--- config.mk ---
export PLATFORM = asap7
export DESIGN_NAME = input_unpack_seq
export DESIGN_NICKNAME = d
export VERILOG_FILES = /design/src/rtl/input_unpack_seq.sv
export SDC_FILE = /design/constraint.sdc
export NUM_CORES = 1
export LEC_CHECK = 0
export ABC_CLOCK_PERIOD_IN_PS = 470
export BUFFER_PORTS_ARGS = -buffer_cell BUFx2_ASAP7_75t_R
export CORE_MARGIN = 1.5
export CORE_UTILIZATION = 55
export CORNER = TC
export DETAILED_ROUTE_END_ITERATION = 10
export PLACE_DENSITY = 0.78
export SLEW_MARGIN = 15
export SYNTH_ARGS = -nofsm -noshare
export SYNTH_HDL_FRONTEND = slang
export SYNTH_SLANG_ARGS = --single-unit
--- constraint.sdc ---
# times in ps, capacitances in fF
create_clock -name clk -period 470 [get_ports clk]
set_input_delay 47 -clock clk [delete_from_list [all_inputs] [get_ports clk]]
set_output_delay 47 -clock clk [all_outputs]
set_load 2 [all_outputs]
--- src/rtl/input_unpack_seq.sv ---
// Handshaked activation unpacker: one DATA_W word in, 1/2/4 (or 8) lane-ordered beats out.
// Build option UNPACK_1BIT_EN turns mode 11 into a legal 1-bit mode with 8 beats.
module input_unpack_seq #(
  parameter int DATA_W = 32
) (
  input  logic              clk,
  input  logic              reset,
  input  logic [1:0]        weight_bitwidth,
  input  logic              in_valid,
  output logic              in_ready,
  input  logic [DATA_W-1:0] in_data,
  output logic              out_valid,
  input  logic              out_ready,
  output logic [DATA_W-1:0] sorted_data,
  output logic              out_last,
  output logic [2:0]        out_beat,
  output logic              err
);

  localparam int LANES = DATA_W / 8;

  typedef enum logic [1:0] {
    MODE_8B = 2'b00,
    MODE_4B = 2'b01,
    MODE_2B = 2'b10,
    MODE_1B = 2'b11
  } mode_t;

  logic [DATA_W-1:0] word_q;
  logic [1:0]        mode_q;
  logic              accept;
  logic              advance;
  logic              finish;
  logic [2:0]        nxt_beat;

  // Index of the final beat for a given mode.
  function automatic logic [2:0] last_idx(input logic [1:0] m);
    logic [2:0] r;
    r = 3'd0;
    case (mode_t'(m))
      MODE_8B: r = 3'd0;
      MODE_4B: r = 3'd1;
      MODE_2B: r = 3'd3;
      default: begin
`ifdef UNPACK_1BIT_EN
        r = 3'd7;
`else
        r = 3'd0;
`endif
      end
    endcase
    return r;
  endfunction

  function automatic logic mode_illegal(input logic [1:0] m);
`ifdef UNPACK_1BIT_EN
    return 1'b0;
`else
    return (m == 2'b11);
`endif
  endfunction

  // Build beat k of word w: pick the slice for that beat and replicate each
  // weight-width field across its 8-bit fusion lane.
  function automatic logic [DATA_W-1:0] unpack_beat(
    input logic [DATA_W-1:0] w,
    input logic [1:0]        m,
    input logic [2:0]        k
  );
    logic [DATA_W-1:0] r;
    logic [DATA_W-1:0] sh;
    logic [7:0]        b;
    r  = '0;
    sh = '0;
    b  = '0;
    case (mode_t'(m))
      MODE_8B: r = w;
      MODE_4B: begin
        sh = w >> (int'(k[0]) * (DATA_W / 2));
        for (int j = 0; j < LANES / 2; j++) begin
          b = sh[8*j +: 8];
          r[16*j +: 16] = {{2{b[7:6]}}, {2{b[3:2]}}, {2{b[5:4]}}, {2{b[1:0]}}};
        end
      end
      MODE_2B: begin
        sh = w >> (int'(k[1:0]) * (DATA_W / 4));
        for (int i = 0; i < LANES; i++) begin
          r[8*i +: 8] = {4{sh[2*i +: 2]}};
        end
      end
      default: begin
`ifdef UNPACK_1BIT_EN
        sh = w >> (int'(k) * (DATA_W / 8));
        for (int i = 0; i < LANES; i++) begin
          r[8*i +: 8] = {8{sh[i]}};
        end
`else
        r = '0;
`endif
      end
    endcase
    return r;
  endfunction

  // Ready when idle or when the final beat leaves this cycle, so words stream without a bubble.
  assign in_ready = !out_valid || (out_ready && out_last);
  assign accept   = in_valid && in_ready;
  assign advance  = out_valid && out_ready && !out_last;
  assign finish   = out_valid && out_ready && out_last;
  assign nxt_beat = out_beat + 3'd1;

  always_ff @(posedge clk or negedge reset) begin
    if (!reset) begin
      word_q      <= '0;
      mode_q      <= 2'b00;
      out_valid   <= 1'b0;
      sorted_data <= '0;
      out_last    <= 1'b0;
      out_beat    <= 3'd0;
      err         <= 1'b0;
    end else begin
      if (accept) begin
        word_q      <= in_data;
        mode_q      <= weight_bitwidth;
        out_valid   <= 1'b1;
        sorted_data <= unpack_beat(in_data, weight_bitwidth, 3'd0);
        out_beat    <= 3'd0;
        out_last    <= (last_idx(weight_bitwidth) == 3'd0);
        if (mode_illegal(weight_bitwidth)) begin
          err <= 1'b1;
        end
      end else if (advance) begin
        out_beat    <= nxt_beat;
        sorted_data <= unpack_beat(word_q, mode_q, nxt_beat);
        out_last    <= (nxt_beat == last_idx(mode_q));
      end else if (finish) begin
        out_valid <= 1'b0;
      end
    end
  end

endmodule
--- asap7_excerpts/config.mk ---
# Some lines of asap7/config.mk
# A value set with ?= is a default, which the design's own settings replace.
export DONT_USE_CELLS          = *x1p*_ASAP7* *xp*_ASAP7*
export DONT_USE_CELLS          += SDF* ICG*
export IO_PLACER_H             ?= M4
export IO_PLACER_V             ?= M5
export MIN_ROUTING_LAYER       ?= M2
export MIN_CLK_ROUTING_LAYER   ?= M4
export MAX_ROUTING_LAYER       ?= M7
--- asap7_excerpts/tech.lef ---
# Some lines of asap7/lef/asap7_tech_1x_201209.lef
LAYER M2
  TYPE ROUTING ;
  DIRECTION HORIZONTAL ;
  WIDTH 0.018 ;
  PITCH 0.045 0.036 ;
END M2
LAYER M3
  TYPE ROUTING ;
  DIRECTION VERTICAL ;
  PITCH 0.036 ;
  WIDTH 0.018 ;
END M3
LAYER M4
  TYPE ROUTING ;
  DIRECTION HORIZONTAL ;
  PITCH 0.048 ;
  WIDTH 0.024 ;
END M4
LAYER M5
  TYPE ROUTING ;
  DIRECTION VERTICAL ;
  PITCH 0.048 ;
  WIDTH 0.024 ;
END M5
LAYER M6
  TYPE ROUTING ;
  DIRECTION HORIZONTAL ;
  PITCH 0.064 ;
  WIDTH 0.032 ;
END M6
LAYER M7
  TYPE ROUTING ;
  DIRECTION VERTICAL ;
  PITCH 0.064 ;
  WIDTH 0.032 ;
  TYPE ROUTING ;
  DIRECTION VERTICAL ;
END M7
# Some lines of asap7/lef/asap7sc7p5t_28_R_1x_220121a.lef
SITE asap7sc7p5t
  CLASS CORE ;
  SIZE 0.054 BY 0.270 ;
END asap7sc7p5t
--- asap7_excerpts/setRC.tcl ---
# Some lines of asap7/setRC.tcl
# Resistance in kohm and capacitance in fF, per um of wire. Final timing uses extracted values instead.
set_layer_rc -layer M2 -resistance 4.62311E-02 -capacitance 1.84542E-01
set_layer_rc -layer M3 -resistance 3.63251E-02 -capacitance 1.53955E-01
set_layer_rc -layer M4 -resistance 2.03083E-02 -capacitance 1.89434E-01
set_layer_rc -layer M5 -resistance 1.93005E-02 -capacitance 1.71593E-01
set_layer_rc -layer M6 -resistance 1.18619E-02 -capacitance 1.76146E-01
set_layer_rc -layer M7 -resistance 1.25311E-02 -capacitance 1.47030E-01
set_wire_rc -signal -resistance 3.23151E-02 -capacitance 1.73323E-01
set_wire_rc -clock -resistance 5.13971E-02 -capacitance 1.44549E-01
--- asap7_excerpts/cells.lib ---
/* An excerpt, not the whole library; the values are those that the flow read. Cells: for some kinds
   of gate, the type with the most total area after synthesis of the first run. It also covers part
   of the worst setup path after layout of the first run. Delay tables are given for some arcs of
   that path, cut to the rows and columns near its slews and loads. Of an arc's conditions, only
   those that set its delay on the path are kept. Units and nominal conditions, the same in each
   file, are given once. Other cells, attributes and tables are omitted. */
/* asap7/lib/NLDM/asap7sc7p5t_AO_RVT_TT_nldm_211120.lib.gz */
library (asap7sc7p5t_AO_RVT_TT_nldm_211120) {
  delay_model : table_lookup;
  capacitive_load_unit (1,ff);
  leakage_power_unit : "1pW";
  time_unit : "1ps";
  voltage_unit : "1V";
  nom_temperature : 25;
  nom_voltage : 0.7;
  operating_conditions (PVT_0P7V_25C) {
    process : 1;
    temperature : 25;
    voltage : 0.7;
  }
  lu_table_template (delay_template_7x7_x1) {
    variable_1 : input_net_transition;
    variable_2 : total_output_net_capacitance;
  }
  cell (AO211x2_ASAP7_75t_R) {
    area : 0.23328;
    pin (Y) {
      direction : output;
      function : "(A1 * A2) + (B) + (C)";
      timing () {
        related_pin : "A1";
        timing_sense : positive_unate;
        timing_type : combinational;
        cell_rise (delay_template_7x7_x1) {
          index_1 ("40, 80, 160");
          index_2 ("1.44, 2.88, 5.76");
          values ( \
            "38.0272, 41.8982, 48.5333", \
            "47.8781, 51.8491, 58.566", \
            "61.7426, 65.98, 72.7511" \
          );
        }
      }
    }
    pin (A1) {
      direction : input;
      capacitance : 0.904652;
    }
    pin (A2) {
      direction : input;
      capacitance : 0.85239;
    }
    pin (B) {
      direction : input;
      capacitance : 0.820134;
    }
    pin (C) {
      direction : input;
      capacitance : 0.859869;
    }
  }
  cell (AO21x1_ASAP7_75t_R) {
    area : 0.08748;
    leakage_power () {
      value : 121.333;
    }
    pin (Y) {
      direction : output;
      function : "(A1 * A2) + (B)";
    }
    pin (A1) {
      direction : input;
      capacitance : 0.556025;
    }
    pin (A2) {
      direction : input;
      capacitance : 0.57002;
    }
    pin (B) {
      direction : input;
      capacitance : 0.570737;
    }
  }
}
/* asap7/lib/NLDM/asap7sc7p5t_INVBUF_RVT_TT_nldm_220122.lib.gz */
library (asap7sc7p5t_INVBUF_RVT_TT_nldm_211120) {
  lu_table_template (delay_template_7x7_x1) {
    variable_1 : input_net_transition;
    variable_2 : total_output_net_capacitance;
  }
  cell (BUFx6f_ASAP7_75t_R) {
    area : 0.1458;
    pin (Y) {
      direction : output;
      function : "A";
      timing () {
        related_pin : "A";
        timing_sense : positive_unate;
        timing_type : combinational;
        cell_rise (delay_template_7x7_x1) {
          index_1 ("10, 20, 40, 80");
          index_2 ("23.04, 46.08, 92.16, 184.32");
          values ( \
            "31.0416, 46.5694, 77.4367, 139.047", \
            "34.3126, 49.7557, 80.5637, 142.182", \
            "39.4574, 54.9336, 85.8037, 147.427", \
            "46.4557, 61.9693, 92.7839, 154.335" \
          );
        }
      }
    }
    pin (A) {
      direction : input;
      capacitance : 1.20287;
    }
  }
}
/* asap7/lib/NLDM/asap7sc7p5t_OA_RVT_TT_nldm_211120.lib.gz */
library (asap7sc7p5t_OA_RVT_TT_nldm_211120) {
  lu_table_template (delay_template_7x7_x1) {
    variable_1 : input_net_transition;
    variable_2 : total_output_net_capacitance;
  }
  cell (OA211x2_ASAP7_75t_R) {
    area : 0.11664;
    leakage_power () {
      value : 158.446;
    }
    pin (Y) {
      direction : output;
      function : "(A1 * B * C) + (A2 * B * C)";
    }
    pin (A1) {
      direction : input;
      capacitance : 0.488092;
    }
    pin (A2) {
      direction : input;
      capacitance : 0.516908;
    }
    pin (B) {
      direction : input;
      capacitance : 0.393812;
    }
    pin (C) {
      direction : input;
      capacitance : 0.404454;
    }
  }
  cell (OA22x2_ASAP7_75t_R) {
    area : 0.1458;
    pin (Y) {
      direction : output;
      function : "(A1 * B1) + (A1 * B2) + (A2 * B1) + (A2 * B2)";
      timing () {
        related_pin : "B2";
        timing_sense : positive_unate;
        timing_type : combinational;
        when : "(A1 * !A2 * !B1)";
        cell_rise (delay_template_7x7_x1) {
          index_1 ("10, 20, 40");
          index_2 ("1.44, 2.88, 5.76");
          values ( \
            "23.1353, 26.8244, 33.2051", \
            "25.4829, 29.1551, 35.5303", \
            "29.5218, 33.2788, 39.7027" \
          );
        }
      }
    }
    pin (A1) {
      direction : input;
      capacitance : 0.547235;
    }
    pin (A2) {
      direction : input;
      capacitance : 0.585863;
    }
    pin (B1) {
      direction : input;
      capacitance : 0.500152;
    }
    pin (B2) {
      direction : input;
      capacitance : 0.554659;
    }
  }
}
/* asap7/lib/NLDM/asap7sc7p5t_SEQ_RVT_TT_nldm_220123.lib */
library (asap7sc7p5t_SEQ_RVT_TT_nldm_220123) {
  lu_table_template (delay_template_7x7) {
    variable_1 : input_net_transition;
    variable_2 : total_output_net_capacitance;
  }
  cell (DFFASRHQNx1_ASAP7_75t_R) {
    area : 0.37908;
    leakage_power () {
      value : 288.555;
    }
    pin (QN) {
      direction : output;
      function : "IQN";
      timing () {
        related_pin : "CLK";
        timing_sense : non_unate;
        timing_type : rising_edge;
        cell_fall (delay_template_7x7) {
          index_1 ("10, 20, 40");
          index_2 ("2.88, 5.76, 11.52");
          values ( \
            "68.9454, 82.3745, 103.994", \
            "72.3062, 85.7377, 107.359", \
            "77.9739, 91.4094, 113.046" \
          );
        }
      }
    }
    pin (CLK) {
      direction : input;
      capacitance : 0.462899;
    }
    pin (D) {
      direction : input;
      capacitance : 0.561679;
    }
    pin (RESETN) {
      direction : input;
      capacitance : 0.73979;
    }
    pin (SETN) {
      direction : input;
      capacitance : 1.07945;
    }
    ff (IQN,IQNN) {
      clear : "!SETN";
      clocked_on : "CLK";
      next_state : "!D";
      preset : "!RESETN";
    }
  }
}
/* asap7/lib/NLDM/asap7sc7p5t_SIMPLE_RVT_TT_nldm_211120.lib.gz */
library (asap7sc7p5t_SIMPLE_RVT_TT_nldm_211120) {
  lu_table_template (delay_template_7x7_x1) {
    variable_1 : input_net_transition;
    variable_2 : total_output_net_capacitance;
  }
  cell (AND2x2_ASAP7_75t_R) {
    area : 0.08748;
    pin (Y) {
      direction : output;
      function : "(A * B)";
      timing () {
        related_pin : "B";
        timing_sense : positive_unate;
        timing_type : combinational;
        cell_rise (delay_template_7x7_x1) {
          index_1 ("40, 80, 160");
          index_2 ("11.52, 23.04, 46.08");
          values ( \
            "50.9233, 73.883, 119.549", \
            "57.8838, 80.9535, 126.654", \
            "66.9493, 90.0904, 136.087" \
          );
        }
      }
    }
    pin (A) {
      direction : input;
      capacitance : 0.483326;
    }
    pin (B) {
      direction : input;
      capacitance : 0.526322;
    }
  }
  cell (NAND2x1_ASAP7_75t_R) {
    area : 0.08748;
    leakage_power () {
      value : 91.2355;
    }
    pin (Y) {
      direction : output;
      function : "(!A) + (!B)";
    }
    pin (A) {
      direction : input;
      capacitance : 0.990183;
    }
    pin (B) {
      direction : input;
      capacitance : 0.990331;
    }
  }
}
Word-level counts from Yosys, hierarchy flattened
Cells that the tools add are included.

Output and inout port bits: 39. Bits in latches: 0. Memories kept: 0. Logic and storage cells: 48. Memory bits (writable): 0. Register bits after elaboration: 72. Memory bits (read-only): 0.

Bitwise logic cells: 0. Order comparisons: 0. Muxes and demuxes: 16. Shifts and indexed selects: 2. $mul: 0. Eq/ne operators: 7. Reduce and logical (&&, ||, !) cells: 15. Divide/modulo/power cells: 0. $add $sub $neg: 1.

Operators with widths (count): $pmux 32 s3 (2); $mux 32 (2); $shr 32x5->16 (1); $shr 32x5->8 (1); $mux 3 (5); $pmux 2 s2 (2); $eq 2x2->1 const B (3); $logic_and 1x1->1 (5); $mux 1 (5); $eq 2x1->1 const B (2); $logic_not 2->1 (2); $reduce_and 2->1 (2); $reduce_bool 2->1 (2); $add 3x1->3 const B (1); $eq 3x3->1 (1); $logic_not 3->1 (1); $logic_not 1->1 (2); $ne 2x2->1 const B (1); $logic_or 1x1->1 (1).

Logic depth before layout (Yosys ltp)
Gate-level depths: netlist of the first run.

Depth in word-level cells: 7. Mapped depth: 8. Depth with buffers taken out: 5.

Least setup slack after synthesis of the first run
Ideal clock, no wire load.

Path type: register to register. From: register out_beat[0]. To: register sorted_data[25]. Data required time: 441.7 ps. Library setup time: 28.3 ps. Slack: 206.2 ps. Cell stages (with the launch flop): 7. Arrival time: 235.5 ps. Cells stage by stage: DFFASRHQNx1 > BUFx6f > BUFx3 > AND3x1 > OR4x1 > OA211x2 > OAI22x1.

Longest elaborated chain between the ends: 5.

RTL lines: start, declared (RTL line 16) `output logic [2:0] out_beat,`; start signal, assigned (RTL line 133) `out_beat <= nxt_beat;`; $add 3x1->3 (*) (RTL line 110) `assign nxt_beat = out_beat + 3'd1;`; $shr 32x5->8 or $shr 32x5->16 (tied branches) (RTL line 86, 79); $pmux 32 s3 (*) (RTL line 76) `case (mode_t'(m))`; $mux 32 (*) (RTL line 132) `end else if (advance) begin`; $mux 32 (*) (RTL line 122) `if (accept) begin`; end signal, assigned (RTL line 126) `sorted_data <= unpack_beat(in_data, weight_bitwidth, 3'd0);`; end signal, assigned (RTL line 134) `sorted_data <= unpack_beat(word_q, mode_q, nxt_beat);`; end, declared (RTL line 14) `output logic [DATA_W-1:0] sorted_data,`.

Every way passes the cells marked *; elsewhere a longest branch is shown, timed or not. The select of a mux whose other input is x is not followed. A chain may end at the register's enable or synchronous reset.

Final worst setup path of the first run
From: register out_last. To: register sorted_data[4].

Longest elaborated chain between the ends: 4.

RTL lines: start, declared (RTL line 15) `output logic out_last,`; start signal, assigned (RTL line 128) `out_last <= (last_idx(weight_bitwidth) == 3'd0);`; start signal, assigned (RTL line 135) `out_last <= (nxt_beat == last_idx(mode_q));`; $logic_and 1x1->1 (RTL line 106) `assign in_ready = !out_valid || (out_ready && out_last);`; $logic_or 1x1->1 (RTL line 106); $logic_and 1x1->1 (RTL line 107) `assign accept = in_valid && in_ready;`; $mux 32 or $reduce_bool 2->1 (tied branches).

Parallel ways exist; a longest one is shown, timed or not.

Use of the excerpt's cells after synthesis of the first run
Instances and area: DFFASRHQNx1 (count 72, total area 27.294 sq um); AO21x1 (count 48, total area 4.199 sq um); NAND2x1 (count 47, total area 4.112 sq um); OA211x2 (count 24, total area 2.799 sq um); OA22x2 (count 16, total area 2.333 sq um); AND2x2 (count 14, total area 1.225 sq um); AO211x2 (count 4, total area 0.933 sq um); BUFx6f (count 3, total area 0.437 sq um); other types (26) (count 306, total area 28.708 sq um); all cells (count 534, total area 72.040 sq um).

Worst setup path after layout of the first run, arc by arc
Extracted parasitics: loads include the wires, and delays are computed at the effective capacitance, not at the whole load.

Path type: register to register. Launch clock arrival: 62.9 ps.

Arcs: DFFASRHQNx1 (arc CLK->QN, edge in and out rise->fall, input wire delay 0.0 ps, slew at the input 20.3 ps, fanout 3, load capacitance 3.56 fF, arc delay 75.4 ps); INVx3 (arc A->Y, edge in and out fall->rise, input wire delay 0.2 ps, slew at the input 43.5 ps, fanout 2, load capacitance 1.31 fF, arc delay 12.9 ps); AO21x2 (arc A1->Y, edge in and out rise->rise, input wire delay 0.1 ps, slew at the input 14.3 ps, fanout 2, load capacitance 3.44 fF, arc delay 27.2 ps); BUFx6f (arc A->Y, edge in and out rise->rise, input wire delay 0.2 ps, slew at the input 20.8 ps, fanout 64, load capacitance 53.52 fF, arc delay 39.6 ps); AND2x2 (arc B->Y, edge in and out rise->rise, input wire delay 22.1 ps, slew at the input 114.7 ps, fanout 19, load capacitance 19.65 fF, arc delay 74.8 ps); AO211x2 (arc A1->Y, edge in and out rise->rise, input wire delay 0.9 ps, slew at the input 99.4 ps, fanout 1, load capacitance 0.68 fF, arc delay 49.1 ps); OA22x2 (arc B2->Y, edge in and out rise->rise, input wire delay 0.1 ps, slew at the input 11.9 ps, fanout 1, load capacitance 0.72 fF, arc delay 21.7 ps).

Arrival time: 387.3 ps. Data required time: 516.4 ps. Slack: 129.0 ps.

==> results of run 1 <==
## critical path, stage by stage, from the launching register on
cell and delay (ps):
DFFASRHQNx1 75, INVx3 13, AO21x2 27, BUFx6f 40, AND2x2 75, AO211x2 49, OA22x2 22
## sequential cells by signal, indices dropped and copies added (netlist names)
name / cells
sorted_data: 32
word_q: 32
out_beat: 3
mode_q: 2
err: 1
out_last: 1
out_valid: 1
## per-stage QoR
step / power (uW) / area, um2
2_1_floorplan: 938 / 75.1
3_3_place_gp: 1040 / 80.0
3_5_place_dp: 1050 / 80.0
4_1_cts: 1170 / 81.6
5_1_grt: 1210 / 81.6
6_report: 1170 / 81.6
## final cells by class
class | instances | area (um2) | share of cell area
multi-input combinational | 350 | 38.0 | 0.465
timing repair buffer | 84 | 6.36 | 0.0779
clock buffer | 14 | 1.59 | 0.0195
inverter | 64 | 2.89 | 0.0354
tie | 72 | 3.15 | 0.0386
sequential | 72 | 27.3 | 0.334
tap | 82 | 2.39 | 0.0293
## path summary, 6_finish.rpt
check	startpoint	to	slack (ps)
max in group asynchronous	reset	word_q[31]	337
hold reg to reg	err	err	56
setup reg to reg	out_last	sorted_data[4]	129
setup / recovery	out_last	sorted_data[4]	129
min in group asynchronous	reset	sorted_data[8]	6
hold / removal	in_data[17]	word_q[17]	4
## layout by cell type (no fill, tap or decap)
cell type	Yosys	layout
OA31x2	4	4
INVx2	4	4
AOI21x1	6	6
OA22x2	16	16
AO211x2	4	4
AND4x1	21	21
OA21x2	24	24
AO32x1	5	5
OR4x1	4	4
OA222x2	4	4
AO22x1	9	9
BUFx2	30	78
INVx1	59	59
OR2x2	3	3
DFFASRHQNx1	72	72
NAND2x2	1	1
BUFx6f	3	2
AOI22x1	12	12
OR3x1	24	24
BUFx3	13	6
TIEHIx1	1	72
INVx3	1	1
AOI211x1	14	14
AND3x1	23	23
OA211x2	24	24
NAND2x1	47	47
AO221x1	3	3
OA33x2	4	4
BUFx4	0	9
OAI21x1	2	2
BUFx8	0	3
OAI22x1	6	6
AND2x2	14	14
AO21x2	0	1
NOR2x1	28	28
AO21x1	48	47
## layer usage
metal  vias to the layer above  GRT usage  share of wire
M1                        2068          -              -
M2                        3143      0.248           0.36
M3                         492      0.199           0.48
M4                          47     0.0272           0.13
M5                           2     0.0259          0.024
M6                           0          0              0
M7                           -          0              0
## cells by family (layout without fill, tap and decap cells)
| group | count (synthesis) | after routing |
|---|---|---|
| DFF | 72 | 72 |
| buffers and inverters | 111 | 162 |
| AOI/OAI and AO/OA | 185 | 185 |
| and+or+nand+nor | 165 | 165 |
| other | 1 | 72 |
## power by group
part | internal [uW] | switching (uW) | leakage (uW)
registers | 311 | 83.5 | 0.0128
logic | 316 | 341 | 0.0365
clock network | 59.7 | 59.0 | 0.00193
==> metrics, run 1 <==
yosys warns=1; die span in x=14.4 um; Post-Route WL=1770 um; Worst Hold Margin=3.97 ps; via count=5752; Cells after Synth=534; Detail Route Antenna Nets=0; P&R area growth vs syn=13.3%; Post-Layout Cell Count=738; area of the die=209 um2; fillers=692; Seq/Total Area, Yosys=0.379; XOR/XNOR Fraction of Synth Area=0; Congestion Overflow GR=0; synth cell count leaders=72 x DFFASRHQNx1, 59 x INVx1, 48 x AO21x1, 47 x NAND2x1, 30 x BUFx2; post-synth cell types=34; I/O Buffers=76; clock latency on the worst-skew pair=64 ps; adder-cell area share of the yosys netlist=0; crit end category=flop; final period utilization=0.725; IO Count=77; Detailed Place HPWL=1250 um; GR Util All Layers=0.102; Static Leak=0.0513 uW; Final Hold Vio Count=0; CTS root buf=BUFx4; Synth Flop Type=DFFASRHQNx1; largest area contributor in the netlist=DFFASRHQNx1; Iter 0 DRT Violations=166; # H-tree levels=3; Initial Util=0.571; depth of the worst register-to-register path=6; Final Critical Period=341 ps; max-slew violation count=0; Nets=691; M4 Routed Length=237 um; RSZ-0062 raised after global routing=no; Slew @ Worst Pin=199 ps; Max rail drop VDD=4.02 mV; CP required=516 ps; Die H=14.4 um; CTS tree=done; CP max FO=64; crit start category=flop; placed insts=724; wire length of the first global-routing pass=2740 um; routed wl M3=854 um; most numerous cell in the Yosys netlist=DFFASRHQNx1; Max clock buf depth=2; Simple-Gate Fraction of Synth Area=0.206; share of layout cells above drive strength 1=0.308; pin count of the biggest net entering global routing=65; Area contributors post-synth=DFFASRHQNx1 38%, AO21x1 5.8%, NAND2x1 5.7%; worst min-delay path category=in -> reg; Clock transition at path regs=21 ps; largest family of logic cells by synthesized area=compound AO/OA/AOI/OAI gates; clock sink count=72; core area=126 um2; critical path arrival=387 ps; GP Congestion=0.587; WL/cell=2.40 um; clk_skew=3.90 ps; #FFs+latches synth=72; Synth Cell Area=72.0 um2; wl on M2=633 um; hold buffer count at cts=0; endpoints failing setup=0; async set or reset register ratio after synthesis=1.00; final core occ=0.647; # rows=41; Syn Area/Cell=0.135 um2; setup slack after layout=129 ps; postcts setup bufs=0; worst hold stages=2; Slew headroom=0.378; # resized after CTS=0; setup_tns=0 ps; Power Dens Cells=14300 mW/mm2; # diodes=0; Crit Path Category=reg -> reg; vias in the first global route=5040; DR vias/cell=7.79; post-synth top area share=0.379; # DRC=0; dpl ws=140 ps; fmax=2930 MHz; max_cap viols=0; Compound-Gate Fraction of Synth Area=0.320; CTS Buf Count=9; drt first pass iters=4; outcome=completed
(Power assumes the default switching activity.)
==> run 2, diff against run 1 <==
Settings changed: ABC_CLOCK_PERIOD_IN_PS 470 to 320.
Clock period 470 ps to 320 ps, I/O delays scaled along.
==> run 2 against run 1 <==
  * Via count increased by 4.4%
  * Clock power up 44%
  * Hold slack got worse by 1.7 ps
  * Largest cell class unchanged
==> metrics, run 2 (synthesis gave the netlist of run 1 again) <==
outcome=completed; Post-Route WL=1840 um; vias in the first global route=5324; dpl ws=20.2 ps; Worst Path Buf+Inv=1; placed insts=740; worst hold stages=3; slowest stage delay, CP=94 ps; CP required=377 ps; Max clock buf depth=2; setup slack after layout=17.3 ps; pin count of the biggest net entering global routing=73; core area=126 um2; fillers=676; Slew @ Worst Pin=159 ps; drt first pass iters=4; # diodes=0; routed wl M3=893 um; Worst Hold Margin=2.28 ps; GP Congestion=0.596; commonest cells after routing, fill and taps aside=103 x BUFx2, 72 x DFFASRHQNx1, 72 x TIEHIx1; # DRC=0; I/O Buffers=76; final period utilization=0.946; Top Registers=sorted_data x32, word_q x32, out_beat x3; wire length of the first global-routing pass=2850 um; M4 Routed Length=263 um; max-slew violation count=0; via count=6004; clock sink count=72; Iter 0 DRT Violations=143; Power Dens Cells=20600 mW/mm2; Congestion Overflow GR=0; Clock transition at path regs=21 ps; # rows=41; worst min-delay path category=in -> reg; CP delay by family, top=compound AO/OA/AOI/OAI gates; P&R area growth vs syn=17.7%; area of the die=209 um2; clk_skew=3.64 ps; CTS Buf Count=9; Die H=14.4 um; Final Hold Vio Count=0; Worst path depth=5; CTS tree=done; endpoints failing setup=0; wl on M2=622 um; Post-Layout Cell Count=778; Slowest-stage cell, CP=DFFASRHQNx1; die span in x=14.4 um; RSZ-0062 raised after global routing=no; Static Leak=0.0549 uW; Final Critical Period=303 ps; crit end category=flop; GR Util All Layers=0.106; Final Power=1750 uW; crit start category=flop; critical path arrival=360 ps; Nets=730; Detailed Place HPWL=1340 um; commonest non-fill, non-tap cell in the layout=BUFx2; max_cap viols=0; fmax=3300 MHz; Detail Route Antenna Nets=0; WL/cell=2.36 um; DR vias/cell=7.72; CP max FO=18; setup_tns=0 ps; most used cell, CP=OA21x2; clock latency on the worst-skew pair=64 ps; Initial Util=0.571; Crit Path Category=reg -> reg; Max rail drop VDD=5.43 mV; IO Count=77; share of layout cells above drive strength 1=0.348; # H-tree levels=3; Slew headroom=0.504; crit path cell chain=INVx2 -> OA211x2 -> OA21x2 -> OA21x2 -> OA33x2; depth of the worst register-to-register path=5; CTS root buf=BUFx4
## run 2: cell count changes in the layout (fill, tap and decap cells not counted), sizes merged
cell	previous run	this run
BUF	98	138
## run 2: repair_timing
action	in CTS	in global routing
setup buffers	0	0
hold buffers	20	3
gates resized for setup	0	0
endpoints found under the hold margin	56	3
## run 2: worst reg2reg max path, delay by kind of cell, from the launching register on
family,cells,stage delay [ps]
AO/OA/AOI/OAI,4,151
flip-flops,1,94
buffers and inverters,1,52
## run 2: area by class of cell
| cell class | count | area (um2) | area share |
|---|---|---|---|
| timing repair buffer | 123 | 9.55 | 0.113 |
| tie | 72 | 3.15 | 0.0371 |
| sequential | 72 | 27.3 | 0.322 |
| multi-input combinational | 350 | 38.0 | 0.448 |
| clock buffer | 15 | 1.56 | 0.0184 |
| inverter | 64 | 2.89 | 0.0340 |
| tap | 82 | 2.39 | 0.0282 |
## run 2: path summary, 6_finish.rpt
path	start	to	slack, ps
worst max-delay path	out_beat[0]	sorted_data[11]	17
worst min-delay path	in_data[24]	word_q[24]	2
worst max register to register	out_beat[0]	sorted_data[11]	17
worst min register to register	err	err	56
max in group asynchronous	reset	word_q[20]	265
min in group asynchronous	reset	sorted_data[10]	3
## run 2: per-stage QoR
stage           util  cell area [um2]
3_5_place_dp   0.647             81.5
2_1_floorplan      -             75.1
3_3_place_gp   0.647             81.5
4_1_cts        0.670             84.6
6_report       0.672             84.8
5_1_grt        0.672             84.8
## run 2: routing by layer
layer | up-vias | part of all wire | GRT usage
M7 | - | 0 | 0
M1 | 2147 | - | -
M2 | 3236 | 0.34 | 0.252
M5 | 2 | 0.029 | 0.0292
M6 | 0 | 0.0011 | 0
M3 | 557 | 0.49 | 0.211
M4 | 62 | 0.14 | 0.0280
## run 2: power by group
group | switching (uW) | internal [uW] | leakage, uW
clock network | 87.9 | 83.4 | 0.00182
logic | 512 | 482 | 0.0402
registers | 123 | 456 | 0.0128
==> run 3, diff against run 2 <==
Settings changed: HOLD_SLACK_MARGIN set to 10.0.
==> run 3 against run 2 <==
  * Hold slack improved by 11 ps
  * Non-clock buffer count up 27
  * Clock-buffer cell count is the same
  * Sequential power about the same
  * Core utilization up 1.6 points
  * Clock power hardly changed
  * Setup slack got worse by 1.5 ps
==> metrics, run 3 (synthesis gave the netlist of run 1 again) <==
Worst Path Buf+Inv=2; clock sink count=72; DR vias/cell=7.68; Hold Path Origin=in_data[9]; die span in x=14.4 um; Slowest-stage cell, CP=DFFASRHQNx1; P&R area growth vs syn=20.4%; pin count of the biggest net entering global routing=73; CP max FO=39; commonest cells after routing, fill and taps aside=130 x BUFx2, 72 x DFFASRHQNx1, 72 x TIEHIx1; GP Congestion=0.596; setup_tns=0 ps; CP required=367 ps; depth of the worst register-to-register path=6; drt first pass iters=4; crit path cell chain=INVx3 -> AO21x2 -> NAND2x2 -> BUFx6f -> AO211x2 -> OA22x2; origin of the critical flop-to-flop path=out_last; commonest non-fill, non-tap cell in the layout=BUFx2; GR Util All Layers=0.108; max-slew violation count=0; max_cap viols=0; fillers=660; Die H=14.4 um; Worst path depth=6; # resized after CTS=0; CTS tree=done; Congestion Overflow GR=0; slowest stage delay, CP=75 ps; clk_skew=3.70 ps; # H-tree levels=3; fmax=3290 MHz; RSZ-0062 raised after global routing=no; Nets=757; Top Registers=sorted_data x32, word_q x32, out_beat x3; Detailed Place HPWL=1340 um; Final Power=1750 uW; core area=126 um2; share of layout cells above drive strength 1=0.372; clock latency on the worst-skew pair=64 ps; Power Dens Cells=20200 mW/mm2; Clock transition at path regs=23 ps; Max clock buf depth=2; Static Leak=0.0567 uW; Final Critical Period=304 ps; Iter 0 DRT Violations=141; Hold Path End=word_q[9]; Detail Route Antenna Nets=0; Crit Path Category=reg -> reg; Final Hold Vio Count=0; Max rail drop VDD=5.45 mV; worst hold stages=3; reg2reg end=sorted_data[13]; WL/cell=2.33 um; wire length of the first global-routing pass=2920 um; # DRC=0; Slew @ Worst Pin=156 ps; outcome=completed; endpoints failing setup=0; Post-Route WL=1880 um; Initial Util=0.571; I/O Buffers=76; vias in the first global route=5520; CP delay by family, top=compound AO/OA/AOI/OAI gates; CTS Buf Count=9; critical path arrival=351 ps; area of the die=209 um2; worst min-delay path category=in -> reg; crit start category=flop; # rows=41; worst reg-to-reg setup slack=16 ps; IO Count=77; Slew headroom=0.512; # diodes=0; crit end category=flop; CTS root buf=BUFx4; final period utilization=0.951; via count=6185
[run 3: tightest hold or removal path: stages]
cell and delay, ps:
BUFx2 15, BUFx2 22, OA21x2 25
[run 3: final cells by class]
type / count / area, um2 / share of cell area
Inverter: 64 / 2.89 / 0.0333
Clock buffer: 15 / 1.56 / 0.0180
Timing Repair Buffer: 150 / 11.5 / 0.133
Tap cell: 82 / 2.39 / 0.0276
Tie cell: 72 / 3.15 / 0.0363
Sequential cell: 72 / 27.3 / 0.315
Multi-Input combinational cell: 350 / 38.0 / 0.437
[run 3: how the worst max path moves through the flow]
stage | startpoint | endpoint | slack (ps)
floorplan | out_beat[0] | sorted_data[25] | 56
global placement | out_beat[0] | sorted_data[21] | 26
detailed placement | out_beat[0] | sorted_data[23] | 20
CTS | out_beat[0] | sorted_data[30] | 21
global route | out_beat[0] | sorted_data[30] | 8
finish | out_last | sorted_data[13] | 16
[run 3: stage by stage]
step                hold slack (ps)  utilization  std cells  setup slack (ps)  area [um2]
floorplan                      10.8            -        605              56.2        75.1
global placement               55.8        0.647        740              25.6        81.5
detailed placement             51.8        0.647        740              20.2        81.5
CTS                            10.1        0.685        801              21.0        86.5
global route                   10.2        0.688        805              8.27        86.8
finish                         13.5        0.688        805              15.8        86.8
[run 3: layer usage]
| layer | part of all wire | up-vias | global-route usage | wire length (um) |
|---|---|---|---|---|
| M7 | 0 | - | 0 | 0 |
| M6 | 0 | 0 | 0 | 0 |
| M5 | 0.029 | 2 | 0.0306 | 55 |
| M4 | 0.14 | 73 | 0.0267 | 264 |
| M3 | 0.49 | 606 | 0.218 | 916 |
| M2 | 0.34 | 3303 | 0.255 | 638 |
| M1 | - | 2201 | - | - |
[run 3: timing repair]
item                                   4_1_cts  5_1_grt
endpoints found under the hold margin      110        9
setup buffers                                0        0
hold buffers                                46        4
[run 3: report_power, final]
group | switching [uW] | internal (uW) | total [uW]
Combinational | 515 | 486 | 1000
Clock | 88.2 | 83.4 | 172
Sequential | 124 | 456 | 580
Total | 727 | 1030 | 1750
